==> config.mk <==
export PLATFORM = asap7
export DESIGN_NAME = stopwatch_time_counter
export DESIGN_NICKNAME = d
export VERILOG_FILES = /design/src/rtl/stopwatch_pkg.sv /design/src/rtl/bcd_digit_counter.sv /design/src/rtl/stopwatch_time_counter.sv
export SDC_FILE = /design/constraint.sdc
export NUM_CORES = 1
export LEC_CHECK = 0
export ABC_AREA = 1
export BUFFER_PORTS_ARGS = -buffer_cell BUFx2_ASAP7_75t_R
export CELL_PAD_IN_SITES_DETAIL_PLACEMENT = 1
export CELL_PAD_IN_SITES_GLOBAL_PLACEMENT = 2
export CORE_AREA = 1.5 1.5 16.3 9.2
export CORNER = BC
export CTS_CLUSTER_DIAMETER = 20
export DETAILED_ROUTE_END_ITERATION = 8
export DIE_AREA = 0 0 17.8 10.7
export GPL_TIMING_DRIVEN = 0
export PLACE_DENSITY_LB_ADDON = 0.12
export SLEW_MARGIN = 10
export SYNTH_ARGS = -nofsm -noshare
export SYNTH_HDL_FRONTEND = slang
export SYNTH_SLANG_ARGS = --single-unit
==> constraint.sdc <==
# times in ps, capacitances in fF
create_clock -name clk -period 400 [get_ports clk]
set_input_delay 80 -clock clk [delete_from_list [all_inputs] [get_ports clk]]
set_output_delay 80 -clock clk [all_outputs]
set_load 1 [all_outputs]
==> src/rtl/stopwatch_pkg.sv <==
// Shared definitions for the stopwatch timekeeping datapath.
// Run-control state encoding and BCD digit limits.
package stopwatch_pkg;
    localparam int BCD_W = 4;
    localparam logic [BCD_W-1:0] DIG_MAX_10 = 4'd9;
    localparam logic [BCD_W-1:0] DIG_MAX_6  = 4'd5;

    typedef enum logic [1:0] {
        IDLE    = 2'd0,
        RUNNING = 2'd1,
        PAUSED  = 2'd2
    } sw_state_e;
endpackage

==> src/rtl/bcd_digit_counter.sv <==
// One BCD digit, 0..MAX, wrapping with a combinational carry-out.
// Chained by carry to form a single-cycle ripple counter.
module bcd_digit_counter
    import stopwatch_pkg::*;
#(
    parameter logic [BCD_W-1:0] MAX = DIG_MAX_10
) (
    input  logic             clk,
    input  logic             rst_n,
    input  logic             clr,
    input  logic             inc,
    output logic [0:BCD_W-1] digit,
    output logic             carry
);
    logic [BCD_W-1:0] digit_q;
    logic [BCD_W-1:0] digit_d;
    logic             at_max;

    assign at_max = (digit_q == MAX);
    assign carry  = inc & at_max;
    assign digit  = digit_q;

    always_comb begin
        digit_d = digit_q;
        if (clr) begin
            digit_d = '0;
        end else if (inc) begin
            digit_d = at_max ? '0 : digit_q + 1'b1;
        end
    end

    always_ff @(posedge clk or negedge rst_n) begin
        if (!rst_n) begin
            digit_q <= '0;
        end else begin
            digit_q <= digit_d;
        end
    end
endmodule

==> src/rtl/stopwatch_time_counter.sv <==
// Stopwatch timekeeping: clock prescaler, run/pause FSM and a
// six-digit BCD MM:SS.cc counter with sticky wrap flag.
module stopwatch_time_counter
    import stopwatch_pkg::*;
#(
    parameter int CLK_HZ  = 50000000,
    parameter int TICK_HZ = 100
) (
    input  logic             clk,
    input  logic             rst_n,
    input  logic             start_stop,
    input  logic             clear,
    output logic [0:BCD_W-1] cs_ones,
    output logic [0:BCD_W-1] cs_tens,
    output logic [0:BCD_W-1] s_ones,
    output logic [0:BCD_W-1] s_tens,
    output logic [0:BCD_W-1] m_ones,
    output logic [0:BCD_W-1] m_tens,
    output logic             running,
    output logic             overflow
);
    localparam int DIV = CLK_HZ / TICK_HZ;
    localparam int PW  = (DIV > 1) ? $clog2(DIV) : 1;
    localparam logic [PW-1:0] PRE_MAX = PW'(DIV - 1);

    sw_state_e   state_q;
    logic [PW-1:0] presc_q;
    logic        running_q;
    logic        overflow_q;
    logic        tick;
    logic [6:0]  inc;
    logic [5:0]  carry;

    // A pulse edge freezes the prescaler, so pause never eats a tick.
    assign tick = (state_q == RUNNING) & ~start_stop & ~clear
                & (presc_q == PRE_MAX);

    assign inc[0]   = tick;
    assign inc[6:1] = carry;
    assign running  = running_q;
    assign overflow = overflow_q;

    always_ff @(posedge clk or negedge rst_n) begin
        if (!rst_n) begin
            state_q    <= IDLE;
            presc_q    <= '0;
            running_q  <= 1'b0;
            overflow_q <= 1'b0;
        end else if (clear) begin
            state_q    <= IDLE;
            presc_q    <= '0;
            running_q  <= 1'b0;
            overflow_q <= 1'b0;
        end else if (start_stop) begin
            unique case (state_q)
                IDLE: begin
                    state_q   <= RUNNING;
                    presc_q   <= '0;
                    running_q <= 1'b1;
                end
                RUNNING: begin
                    state_q   <= PAUSED;
                    running_q <= 1'b0;
                end
                PAUSED: begin
                    state_q   <= RUNNING;
                    running_q <= 1'b1;
                end
                default: begin
                    state_q   <= IDLE;
                    running_q <= 1'b0;
                end
            endcase
        end else if (state_q == RUNNING) begin
            presc_q <= tick ? '0 : presc_q + 1'b1;
            if (carry[5]) begin
                overflow_q <= 1'b1;
            end
        end
    end

    bcd_digit_counter #(.MAX(DIG_MAX_10)) u_cs_ones (
        .clk(clk), .rst_n(rst_n), .clr(clear), .inc(inc[0]),
        .digit(cs_ones), .carry(carry[0])
    );
    bcd_digit_counter #(.MAX(DIG_MAX_10)) u_cs_tens (
        .clk(clk), .rst_n(rst_n), .clr(clear), .inc(inc[1]),
        .digit(cs_tens), .carry(carry[1])
    );
    bcd_digit_counter #(.MAX(DIG_MAX_10)) u_s_ones (
        .clk(clk), .rst_n(rst_n), .clr(clear), .inc(inc[2]),
        .digit(s_ones), .carry(carry[2])
    );
    bcd_digit_counter #(.MAX(DIG_MAX_6)) u_s_tens (
        .clk(clk), .rst_n(rst_n), .clr(clear), .inc(inc[3]),
        .digit(s_tens), .carry(carry[3])
    );
    bcd_digit_counter #(.MAX(DIG_MAX_10)) u_m_ones (
        .clk(clk), .rst_n(rst_n), .clr(clear), .inc(inc[4]),
        .digit(m_ones), .carry(carry[4])
    );
    bcd_digit_counter #(.MAX(DIG_MAX_6)) u_m_tens (
        .clk(clk), .rst_n(rst_n), .clr(clear), .inc(inc[5]),
        .digit(m_tens), .carry(carry[5])
    );
endmodule

==> run summary, run 1 <==
The flow ran to the end, and the final reports show no timing, DRC or antenna violations. Sequential cells burn 37.3% of the power. The logs give 0 for the number of max-slew violations in the final report and 48.2% for the remaining max-slew budget at the tightest pin. The startpoint identified for the worst register-to-register timing path is presc_q[10]$_DFFE_PN0P_. For this block, the initial DRC count from the detailed router was 61. Library cell occupying the most area in the post-synthesis netlist: DFFASRHQNx1. The longest individual stage delay on the worst path was 57 ps; the switching share of power was 36.7%. The logs give 0 ps for the setup total negative slack and 431 ps for the required time reported for the critical path endpoint. The H-tree was split into 2 levels. The tools report the endpoint of the most critical register-to-register path as u_m_tens.digit[3]$_DFFE_PN0P_. The most common cell in the synthesized netlist is NOR2x1. Cell depth of the worst min-delay path: 1.

The die outline height is 10.7 µm, and the average wire per cell in the routed design is 1.94 µm. The part of the total power dissipated in combinational logic is 22.9%. The number of fill cells was 770. STA classifies the critical path startpoint as a flip-flop. The number of ports placed on the die boundary is 30, and the combined global-route utilization of all metal layers is 6.21%.

Based on the critical path, the design can be clocked at up to 4.29 GHz. The critical path start-end classification was reg2reg. Global routing finished with a remaining overflow of 0.

The minimum clock period after layout was 233 ps; the number of unique standard cell types used by synthesis was 36. The post-synthesis sequential element count was 46; the number of max-capacitance violations reported was 0. The routed design has 939 µm of wire. Counting tap cells, the placed design contains a total of 477 instances. The run gives 2918 as the number of global-route vias before repair.

After clock tree synthesis, the clock-pin slew on the worst setup and hold paths is 21 ps. The final setup skew came out at 3.45 ps. The cell count after synthesis came out at 347. For this configuration, the core starts out at a cell density of 42.2%.

The run gives 0.309 mW as the post-layout total power. The run gives 28 as the number of standard-cell rows in the floorplan. The clock root buffer was BUFx4. In the synthesized netlist, the cells that appear most often are NOR2x1, NAND2x1, DFFASRHQNx1, INVx1, OAI21x1. Of the post-synthesis cell area, the dominant cell type holds 37.1%. The slack of the worst reg-to-reg path was 167 ps; the number of cells on the worst reg-to-reg path was 10.

In this run the static leakage power is 26.3 nW. The worst path uses 58.3% of the clock period. Hold repair after CTS inserted 0 buffers.

Detailed placement HPWL: 742 µm. Counting along the longest clock path gives a buffer depth of 2. Setup violations remaining at the end of the flow were counted as 0.

The power per cell area was 5740 mW/mm²; the area growth from synthesis to layout was 14.4%. The maximum fanout encountered on the critical timing path was 10; the yosys synthesis warning count was 1. TritonCTS built the clock tree.

The internal power came out at 0.196 mW. The signal on the critical path passes through NAND2x1, INVx1, NAND2x1, NOR2x1, NAND3x2, NOR2x2, AOI21x1, BUFx6f, OAI21x1, NAND2x2. X dimension of the die: 17.8 µm.

For the pin with the worst max-slew slack, the measured transition is 166 ps. The post-synthesis instance area was 47.0 µm². The most critical setup path has its endpoint at u_m_tens.digit[3]$_DFFE_PN0P_. The count of buffers added on input and output ports is 29.

In this run the standard cell core region covers 111 µm². The global-route wire length before repair is 1.49 mm, and the share of layout cells above drive strength 1 is 25.6%. For this run, the detailed router's first-pass iteration total came to 4.

The tools report the number of CTS-inserted buffers as 5. The placer congestion estimate came out at 0.569. The post-layout net count is 432. Fraction of synthesis flops using an asynchronous set or reset pin: 100%. Dividing the synthesized area by the synthesized cell count gives 0.136 µm². In this run, the clock network consumes 39.8% of the power.

The maximum number of pins on one net before global-route repair is 47, and the critical path depth is 10. IR analysis of the VDD net gives a maximum drop of 1.64 mV. The clock latency at the later pin of the worst-skew pair came out at 45 ps.

The die covers 190 µm². The critical path starts at presc_q[10]$_DFFE_PN0P_. The cell with the largest stage delay on the worst path was DFFASRHQNx1. The number of inserted diodes came out at 0. In this run the remaining antenna-violating nets after routing total 0. The endpoint arrival time on the critical path came out at 265 ps. After detailed routing, the number of remaining DRC violations is 0. The worst setup path is captured at a flip-flop. The number of gates resized after CTS was 0. The number of buffers and inverters on the critical path is 2.

Setup repair after global routing left no endpoint under its margin. The sink count of the clock tree was 46; the mean number of vias per cell was 6.49. In the synthesized netlist the dominant register cell turns out to be DFFASRHQNx1. Class of the worst hold path: reg2reg.

By area the synthesized netlist is led by DFFASRHQNx1, NOR2x1, NAND2x1. By instance count, the cell type seen most on the critical path is NAND2x1. Once layout is complete, the cells apart from fillers number 485. The final-report hold violation count is 0, and the net switching power is 0.113 mW. Post-CTS setup buffer count: 0. The detailed router placed 3149 vias in this run. The family with the most delay on the worst path was simple AND/OR/NAND/NOR gates. Sequential element share of the synthesized area: 37.1%. Final hold analysis gives a worst-case slack of 44.6 ps.
layer usage:
metal	up-vias	routed length [µm]	global-route usage [%]
M1	1206	-	-
M2	1801	484	17.1
M3	119	367	9.79
M4	23	69	2.21
M5	0	17	1.28
M6	0	0	0
M7	-	0	0
final cells by class:
cell class	count	area, µm²	area share, %
inverters	55	2.58	4.80
flip-flops and latches	46	17.4	32.4
multi-input cells	239	26.2	48.7
clock buffers	8	1.04	1.92
tie cells	46	2.01	3.74
plain buffers	6	0.758	1.41
repair buffers	29	2.11	3.93
well taps	56	1.63	3.04
per-stage QoR:
| stage | utilization (%) | worst slack [ps] | instance area, µm² |
|---|---|---|---|
| final | 48.3 | 167 | 53.8 |
| after CTS | 48.3 | 169 | 53.8 |
| after global routing | 48.3 | 157 | 53.8 |
| after floorplan | - | 175 | 49.0 |
| after detailed placement | 47.3 | 132 | 52.8 |
| after global placement | 47.3 | 132 | 52.8 |
worst register-to-register path, delay by kind of cell, from the launching register on:
| kind | cells | stage delay (ps) |
|---|---|---|
| compound gates | 2 | 35 |
| buf+inv | 2 | 31 |
| flops | 1 | 57 |
| simple gates | 6 | 97 |
cell families after synthesis:
| kind of cell | count (synthesis) | synth area share [%] |
|---|---|---|
| xor+xnor | 14 | 4.77 |
| simple gates | 167 | 36.6 |
| buf+inv | 61 | 7.10 |
| compound gates | 58 | 14.3 |
| flops | 46 | 37.1 |
| other cells | 1 | 0.0930 |
worst min path at each step:
stage | slack [ps] | from | endpoint
6_report | 45 | presc_q[8]$_DFFE_PN0P_ | presc_q[8]$_DFFE_PN0P_
5_1_grt | 46 | presc_q[8]$_DFFE_PN0P_ | presc_q[8]$_DFFE_PN0P_
4_1_cts | 45 | presc_q[8]$_DFFE_PN0P_ | presc_q[8]$_DFFE_PN0P_
3_5_place_dp | 44 | presc_q[8]$_DFFE_PN0P_ | presc_q[8]$_DFFE_PN0P_
3_3_place_gp | 45 | presc_q[8]$_DFFE_PN0P_ | presc_q[8]$_DFFE_PN0P_
2_1_floorplan | 42 | presc_q[8]$_DFFE_PN0P_ | presc_q[8]$_DFFE_PN0P_
cells in the final DEF, fill, tap and decap left out, types with 8 or more instances in the layout:
cell type    Yosys  final
NOR2x1          49     49
AND3x1          11     11
BUFx2            2     31
OAI21x1         21     21
NAND3x1         11     11
NAND2x1         47     47
TIEHIx1          1     46
AOI21x1         12     12
AO21x1           8      8
AND2x2          16     16
INVx1           46     46
DFFASRHQNx1     46     46
XOR2x2          11     11
flip-flops by register name (all words and copies together) (netlist names):
signal	flops
state_q	2
u_s_tens.digit	4
presc_q	19
overflow	1
u_s_ones.digit	4
u_cs_ones.digit	4
u_m_tens.digit	4
u_m_ones.digit	4
u_cs_tens.digit	4
power groups by stage:
stage / Clock [mW] / Combinational [mW] / Sequential [mW]
after floorplan: 0 / 0.0563 / 0.118
after global placement: 0 / 0.0706 / 0.118
after detailed placement: 0 / 0.0711 / 0.118
after CTS: 0.125 / 0.0712 / 0.115
after global routing: 0.130 / 0.0745 / 0.116
final: 0.123 / 0.0708 / 0.115
Power figures use the tool's default switching activity.
==> run 2, diff against run 1 <==
Settings changed: ABC_AREA 1 to 0, CORE_AREA 1.5 1.5 16.3 9.2 to 1.5 1.5 16.6 9.3, DIE_AREA 0 0 17.8 10.7 to 0 0 18.1 10.8.
Clock period 400 ps to 213 ps, I/O delays scaled along.
==> run summary, run 2 <==
For the final setup skew, the log shows 3.23 ps (was 3.45 ps). The required time reported for the critical path endpoint was 244 ps (was 431 ps); the number of standard-cell rows in the floorplan was 28 (unchanged). The remaining max-slew budget at the tightest pin was 44.8% (was 48.2%); the count of hold-fix buffers inserted at cts was 0 (unchanged). For the yosys synthesis warning count, the log shows 1 (unchanged). For the total cell area at the placement stage, the log shows 46.0 µm² (was 52.8 µm²). The remaining design rule violation count is 0 (unchanged), and the x dimension of the die is 18.1 µm (was 17.8 µm). The clock root buffer was BUFx4 (unchanged). The post-route cell area was 50.8 µm² (was 53.8 µm²); the slack of the critical path was -16.4 ps (was 167 ps). Post-route fraction of the period consumed by the critical path: 108% (was 58.3%).

Placeable core region: 114 µm² (was 111 µm²). The run gives 13.6% (was 22.9%) as the part of the total power dissipated in combinational logic. The cell with the largest stage delay on the worst path was DFFASRHQNx1 (unchanged). The maximum fanout encountered on the critical timing path works out to 7 (was 10).

Number of DRC markers in iteration 0: 72 (was 61). Commonest cells after routing, fill and taps aside: DFFASRHQNx1, TIEHIx1, INVx1 (was NOR2x1, NAND2x1, INVx1, DFFASRHQNx1, TIEHIx1). Largest cells by area after synthesis: DFFASRHQNx1, AND3x1, AND4x1 (was DFFASRHQNx1, NOR2x1, NAND2x1). The leakage power of the design is 27.7 nW (was 26.3 nW). The tools report the placer congestion estimate as 0.550 (was 0.569).

Number of global-route vias before repair: 2856 (was 2918). The top achievable clock speed is 4.36 GHz (was 4.29 GHz). Most repeated cell in the gate-level netlist after synthesis: DFFASRHQNx1 (was NOR2x1). The M2 wire length is 560 µm (was 484 µm). The register containing the most flip-flops in the final layout is presc_q (unchanged). The total of buffers placed on input and output ports is 29 (unchanged).

The tools report the number of unique standard cell types used by synthesis as 37 (was 36). For the aggregate routed wire length, the log shows 1.05 mm (was 939 µm). For the endpoint arrival time on the critical path, the log shows 260 ps (was 265 ps).

The class of the worst hold path is in2async (was reg2reg). For the net switching power, the log shows 0.156 mW (was 0.113 mW). The minimum clock period after layout is 229 ps (was 233 ps), and the setup total negative slack is -199 ps (was 0 ps).

The run gives 3 (was 4) as the number of detailed-route iterations in the first pass. The run gives 0 (unchanged) as the number of inserted diodes. Critical path start-end classification: reg2reg (unchanged). The tools report the final standard cell utilization of the core as 44.6% (was 48.3%).

The capturing element type of the critical path is a flip-flop (unchanged). The logs give 3299 (was 3149) for the total via count after detailed routing and 421 (was 477) for the number of cells in the design after placement. The tools report the number of max-capacitance violations reported as 0 (unchanged). The tools report the number of max-slew violations in the final report as 0 (unchanged). Count of nets left with antenna violations after detail routing: 0 (unchanged).

TritonCTS built the clock tree. The total M4 wirelength after detailed routing is 78 µm (was 69 µm). Average wire per cell in the routed design: 2.27 µm (was 1.94 µm).

For the wire length on M3, the log shows 391 µm (was 367 µm). The initial core utilization was 35.2% (was 42.2%). Combined global-route utilization of all metal layers: 6.50% (was 6.21%). The level count of the clock H-tree is 2 (unchanged). The area growth from synthesis to layout is 26.7% (was 14.4%). The mean number of vias per cell was 7.16 (was 6.49); the longest individual stage delay on the worst path was 41 ps (was 57 ps). The endpoint of the most critical register-to-register path was u_m_ones.digit[0]$_DFFE_PN0P_ (was u_m_tens.digit[3]$_DFFE_PN0P_). The xor-xnor portion of the synthesized cell area is 2.04% (was 4.77%). The compound-gate portion of the synthesized area works out to 13.6% (was 14.3%). Switching share of power: 33.0% (was 36.7%).

The power per cell area came out at 9330 mW/mm² (was 5740 mW/mm²). The number of flip-flops under the largest register name is 19 (unchanged). The fraction of synthesis flops using an asynchronous set or reset pin is 100% (unchanged). Part of the total power dissipated in the clock network: 47.3% (was 39.8%). Setup repair after global routing could not meet its margin everywhere. The proportion of netlist area held by the largest area contributor came out at 43.5% (was 37.1%).

Worst hold slack: 23.6 ps (was 44.6 ps). The library cell occupying the most area in the post-synthesis netlist was DFFASRHQNx1 (unchanged). The number of instances in the synthesized netlist came out at 291 (was 347). The clock-pin transition on the worst setup and hold timing paths was 20 ps (was 21 ps); the share of power burned in registers was 39.1% (was 37.3%). The final reports fail on negative setup slack.

Synth top cells by count: DFFASRHQNx1, INVx1, AND3x1, NAND2x1, AND4x1 (was NOR2x1, NAND2x1, DFFASRHQNx1, INVx1, OAI21x1). The tools report the number of setup violations in the final report as 26 (was 0). The sink count of the clock tree is 46 (unchanged). The run gives 0 (unchanged) as the final-report hold violation count. The maximum number of pins on one net before global-route repair was 47 (unchanged); the die outline height was 10.8 µm (was 10.7 µm). The tools report the worst ir drop on vdd as 2.98 mV (was 1.64 mV). The kind of start point of the critical path is a flip-flop (unchanged). The run gives 5 (unchanged) as the number of CTS-inserted buffers. The run finished, with violations left.

The arithmetic-cell share of the synthesized area counting full adders, half adders and majority gates is 0% (unchanged), and the post-synthesis instance area is 40.1 µm² (was 47.0 µm²). The post-synthesis sequential element count is 46 (unchanged). Highest routed metal layer: M5 (unchanged).

Dominant register cell in the synthesized netlist: DFFASRHQNx1 (unchanged). For the number of ports placed on the die boundary, the log shows 30 (unchanged). The number of cells on the worst reg-to-reg path was 8 (was 10); the maximum clock path buffer count was 2 (unchanged).

The clock latency at the later pin of the worst-skew pair was 44 ps (was 45 ps). The pin slew with the least headroom to its limit is 177 ps (was 166 ps), and the count of non-filler cells in the finished layout is 461 (was 485). The run gives 43.5% (was 37.1%) as the sequential element share of the synthesized area. The run gives -16 ps (was 167 ps) as the slack of the worst reg-to-reg path. The logs give 195 µm² (was 190 µm²) for the floorplan die area and 1.58 mm (was 1.49 mm) for the global-route wire length before repair. The internal power came out at 0.317 mW (was 0.196 mW). Critical Path, Cell by Cell: BUFx3, OR5x1, INVx2, AND3x4, AND3x1, BUFx6f, AND5x2, OA31x2 (was NAND2x1, INVx1, NAND2x1, NOR2x1, NAND3x2, NOR2x2, AOI21x1, BUFx6f, OAI21x1, NAND2x2). The run gives 408 (was 432) as the post-layout net count. Share of layout cells above drive strength 1: 34.1% (was 25.6%). The simple logic cell fraction of the synthesized area was 34.7% (was 36.6%); the detailed placement HPWL was 731 µm (was 742 µm). Largest family of logic cells by synthesized area: simple AND/OR/NAND/NOR gates (unchanged). The total congestion overflow after global routing is 0 (unchanged), and the mean post-synth cell area is 0.138 µm² (was 0.136 µm²). The reg-to-reg critical path startpoint was presc_q[0]$_DFFE_PN0P_ (was presc_q[10]$_DFFE_PN0P_).
run 2: cell count changes after synthesis, moves of 13 or more:
cell | previous run | this run
AND4x1 | 4 | 17
NAND2x1 | 47 | 18
NOR2x1 | 49 | 11
AND3x1 | 11 | 32
OR3x1 | 1 | 16
OAI21x1 | 21 | 6
run 2: worst max-delay path by stage:
stage                           startpoint                       endpoint  slack, ps  depth (start not counted)
detailed placement  presc_q[9]$_DFFE_PN0P_        presc_q[18]$_DFFE_PN0P_        -39                          6
floorplan           presc_q[9]$_DFFE_PN0P_        presc_q[18]$_DFFE_PN0P_        -25                          6
global placement    presc_q[9]$_DFFE_PN0P_        presc_q[18]$_DFFE_PN0P_        -37                          6
global route        presc_q[0]$_DFFE_PN0P_  u_m_ones.digit[0]$_DFFE_PN0P_        -20                          8
CTS                 presc_q[2]$_DFFE_PN0P_  u_m_ones.digit[0]$_DFFE_PN0P_        -15                          7
finish              presc_q[0]$_DFFE_PN0P_  u_m_ones.digit[0]$_DFFE_PN0P_        -16                          8
run 2: power groups by stage:
| stage | Sequential, mW | Clock [mW] | Combinational (mW) |
|---|---|---|---|
| 2_1_floorplan | 0.191 | 0 | 0.0385 |
| 3_3_place_gp | 0.191 | 0 | 0.0539 |
| 3_5_place_dp | 0.191 | 0 | 0.0541 |
| 4_1_cts | 0.185 | 0.228 | 0.0619 |
| 5_1_grt | 0.185 | 0.236 | 0.0682 |
| 6_report | 0.185 | 0.224 | 0.0642 |
run 2: cell type report:
| cell class | count | area [µm²] |
|---|---|---|
| buffer | 8 | 0.685 |
| clock buffer | 8 | 0.991 |
| fill | 762 | 63.1 |
| inverter | 40 | 1.79 |
| multi-input combinational | 196 | 21.2 |
| sequential | 46 | 17.4 |
| tap | 56 | 1.63 |
| tie | 46 | 2.01 |
| timing repair buffer | 61 | 5.09 |
run 2: critical path: cells and delay by family (launching register included):
family	cells	cell delay [ps]
flip-flops	1	41
AND/OR/NAND/NOR	4	109
AO/OA/AOI/OAI	1	19
buffers and inverters	3	44
run 2: cells by family (layout without fill, tap and decap cells):
family | Yosys count | in the layout
compound gates | 47 | 47
buf+inv | 48 | 117
simple gates | 144 | 144
xor+xnor | 5 | 5
flops | 46 | 46
other cells | 1 | 46
run 2: stage by stage:
step / power [mW] / setup WS [ps]
global route: 0.490 / -19.9
finish: 0.474 / -16.4
floorplan: 0.229 / -25.0
CTS: 0.475 / -15.3
detailed placement: 0.245 / -38.6
global placement: 0.245 / -36.9
run 2: repair_timing:
action | in CTS | in global routing
gates resized for setup | 9 | 6
pin swaps | 14 | 13
endpoints found under the setup margin | 37 | 33
cloned | 0 | 0
setup buffers | 22 | 10
run 2: layer usage:
metal  GRT usage [%]  vias to the layer above
M1                 -                     1214
M2              19.0                     1917
M3              9.71                      149
M4              2.14                       19
M5             0.915                        0
M6                 0                        0
M7                 0                        -
==> run 3, diff against run 2 <==
Settings changed: TNS_END_PERCENT set to 30.
==> run summary, run 3 (same netlist as run 2, synthesis figures left out) <==
The count of nets left with antenna violations after detail routing was 0 (unchanged). The power per cell area is 9490 mW/mm² (was 9330 mW/mm²), and the number of global-route vias before repair is 2911 (was 2856). The combined buffer and inverter count along the critical path is 0 (was 3). Combined global-route utilization of all metal layers: 6.54% (was 6.50%). Commonest cells after routing, fill and taps aside: DFFASRHQNx1, TIEHIx1, INVx1 (unchanged). Failing checks: negative setup slack (unchanged). The clock latency at the later pin of the worst-skew pair is 44 ps (about the same), and the longest individual stage delay on the worst path is 49 ps (was 41 ps). The run gives 46 (unchanged) as the sink count of the clock tree. For the number of inserted diodes, the log shows 0 (unchanged). The family with the most delay on the worst path was simple AND/OR/NAND/NOR gates (unchanged). The tools report the total via count after detailed routing as 3288 (was 3299). Critical path start-end classification: reg2reg (unchanged).

The placer congestion estimate was 0.550 (about the same); the count of non-filler cells in the finished layout was 456 (was 461). The number of setup violations in the final report is 23 (was 26). The total of buffers placed on input and output ports is 29 (unchanged), and the area growth from synthesis to layout is 25.7% (was 26.7%).

The die outline height came out at 10.8 µm (unchanged). The number of DRC markers in iteration 0 is 67 (was 72). The reg-to-reg critical path startpoint is presc_q[9]$_DFFE_PN0P_ (was presc_q[0]$_DFFE_PN0P_). Final-report hold violation count: 0 (unchanged). The run gives 81 µm (was 78 µm) as the total M4 wirelength after detailed routing. For the final standard cell utilization of the core, the log shows 44.2% (was 44.6%). The detailed placement HPWL was 732 µm (was 731 µm); the maximum number of pins on one net before global-route repair was 47 (unchanged). The x dimension of the die came out at 18.1 µm (unchanged). The tools report the required time reported for the critical path endpoint as 246 ps (was 244 ps). The mean number of vias per cell is 7.21 (was 7.16).

The count of hold-fix buffers inserted at cts was 0 (unchanged). The number of CTS-inserted buffers was 5 (unchanged); the top achievable clock speed was 4.38 GHz (was 4.36 GHz). For the number of max-slew violations in the final report, the log shows 0 (unchanged).

The worst ir drop on vdd came out at 2.75 mV (was 2.98 mV). The leakage power of the design was 27.1 nW (was 27.7 nW); the number of cells in the design after placement was 421 (unchanged). TritonCTS built the clock tree.

The logs give 261 ps (was 260 ps) for the endpoint arrival time on the critical path and 0.478 mW (was 0.474 mW) for the post-layout total power. The M2 wire length is 553 µm (was 560 µm). The flow ran to the end, but the final reports show violations.

The post-route fraction of the period consumed by the critical path came out at 107% (was 108%). The tools report the total congestion overflow after global routing as 0 (unchanged). The run gives 1.04 mm (was 1.05 mm) as the aggregate routed wire length. Remaining design rule violation count: 0 (unchanged).

The slack of the critical path came out at -15.3 ps (was -16.4 ps). The class of the worst hold path is in2async (unchanged). Maximum fanout encountered on the critical timing path: 4 (was 7). Setup repair after global routing could not meet its margin everywhere. The tools report the level count of the clock H-tree as 2 (unchanged). The share of layout cells above drive strength 1 came out at 33.5% (was 34.1%).

The pin slew with the least headroom to its limit is 170 ps (was 177 ps). The tools report the placeable core region as 114 µm² (unchanged). The clock-pin transition on the worst setup and hold timing paths was 21 ps (was 20 ps).

The tools report the kind of start point of the critical path as a flip-flop (unchanged). The average wire per cell in the routed design came out at 2.28 µm (was 2.27 µm). The remaining max-slew budget at the tightest pin is 46.7% (was 44.8%), and the number of ports placed on the die boundary is 30 (unchanged). Number of max-capacitance violations reported: 0 (unchanged).

The run gives 728 (was 762) as the number of fill cells. Critical Path, Cell by Cell: OR4x1, OR3x1, OR5x2, OR4x2, OAI21x1, AND3x2 (was BUFx3, OR5x1, INVx2, AND3x4, AND3x1, BUFx6f, AND5x2, OA31x2). For the maximum clock path buffer count, the log shows 2 (unchanged). For the number of standard-cell rows in the floorplan, the log shows 28 (unchanged). The global-route wire length before repair came out at 1.58 mm (about the same). The run gives 388 µm (was 391 µm) as the wire length on M3. The number of flip-flops under the largest register name is 19 (unchanged). The number of detailed-route iterations in the first pass was 4 (was 3); the floorplan die area was 195 µm² (unchanged). The run gives 35.2% (unchanged) as the initial core utilization. Cell with the largest stage delay on the worst path: DFFASRHQNx1 (unchanged). The run gives -15 ps (was -16 ps) as the slack of the worst reg-to-reg path. The tools report the endpoint of the most critical register-to-register path as presc_q[18]$_DFFE_PN0P_ (was u_m_ones.digit[0]$_DFFE_PN0P_).

Register containing the most flip-flops in the final layout: presc_q (unchanged). The run gives 2.99 ps (was 3.23 ps) as the final setup skew. Minimum clock period after layout: 228 ps (was 229 ps).

The capturing element type of the critical path was a flip-flop (unchanged). The number of cells on the worst reg-to-reg path is 6 (was 8). Post-layout net count: 404 (was 408). Clock root buffer: BUFx4 (unchanged).
==> run 3: cell types whose count changed in the layout (fill, tap and decap cells not counted), sizes merged <==
cell,delta
BUF,-5
==> run 3: layout make-up <==
class | instances | area [µm²] | share of cell area (%)
repair buffers | 57 | 4.68 | 9.29
tie cells | 46 | 2.01 | 3.99
inverters | 40 | 1.79 | 3.56
flip-flops and latches | 46 | 17.4 | 34.6
multi-input cells | 196 | 21.2 | 42.0
well taps | 56 | 1.63 | 3.24
clock buffers | 7 | 0.977 | 1.94
plain buffers | 8 | 0.685 | 1.36
==> run 3: per-stage QoR <==
step	setup TNS, ps	hold slack (ps)	instance area [µm²]	setup WS (ps)
after detailed placement	-554	40.6	45.8	-38.9
after floorplan	-85.5	25.7	42.1	-25.0
final	-181	24.9	50.4	-15.3
after global routing	-270	26.0	50.4	-17.2
after CTS	-168	27.5	49.8	-12.7
after global placement	-554	39.5	45.8	-37.0
==> run 3: routing by layer <==
layer | vias up | share of wire (%) | global-route usage (%)
M1 | 1205 | - | -
M2 | 1899 | 53 | 19.2
M3 | 162 | 37 | 9.84
M4 | 22 | 7.8 | 2.02
M5 | 0 | 1.4 | 0.915
M6 | 0 | 0 | 0
M7 | - | 0 | 0
==> run 3: worst max-delay path by stage <==
stage	cells past startpoint	to	from	slack, ps
floorplan	6	presc_q[18]$_DFFE_PN0P_	presc_q[9]$_DFFE_PN0P_	-25
global placement	6	presc_q[18]$_DFFE_PN0P_	presc_q[9]$_DFFE_PN0P_	-37
detailed placement	6	presc_q[18]$_DFFE_PN0P_	presc_q[9]$_DFFE_PN0P_	-39
CTS	7	u_m_ones.digit[0]$_DFFE_PN0P_	presc_q[2]$_DFFE_PN0P_	-13
global route	6	presc_q[18]$_DFFE_PN0P_	presc_q[9]$_DFFE_PN0P_	-17
finish	6	presc_q[18]$_DFFE_PN0P_	presc_q[9]$_DFFE_PN0P_	-15
==> run 3: power breakdown <==
group	switching [mW]	internal, mW
clock network	0.109	0.120
registers	0.00303	0.182
logic	0.0447	0.0201
total	0.157	0.322
==> run 3: timing repair <==
action | CTS | global route
endpoints found under the setup margin | 34 | 32
pin swaps | 17 | 7
setup buffers | 23 | 5
gates resized for setup | 14 | 3
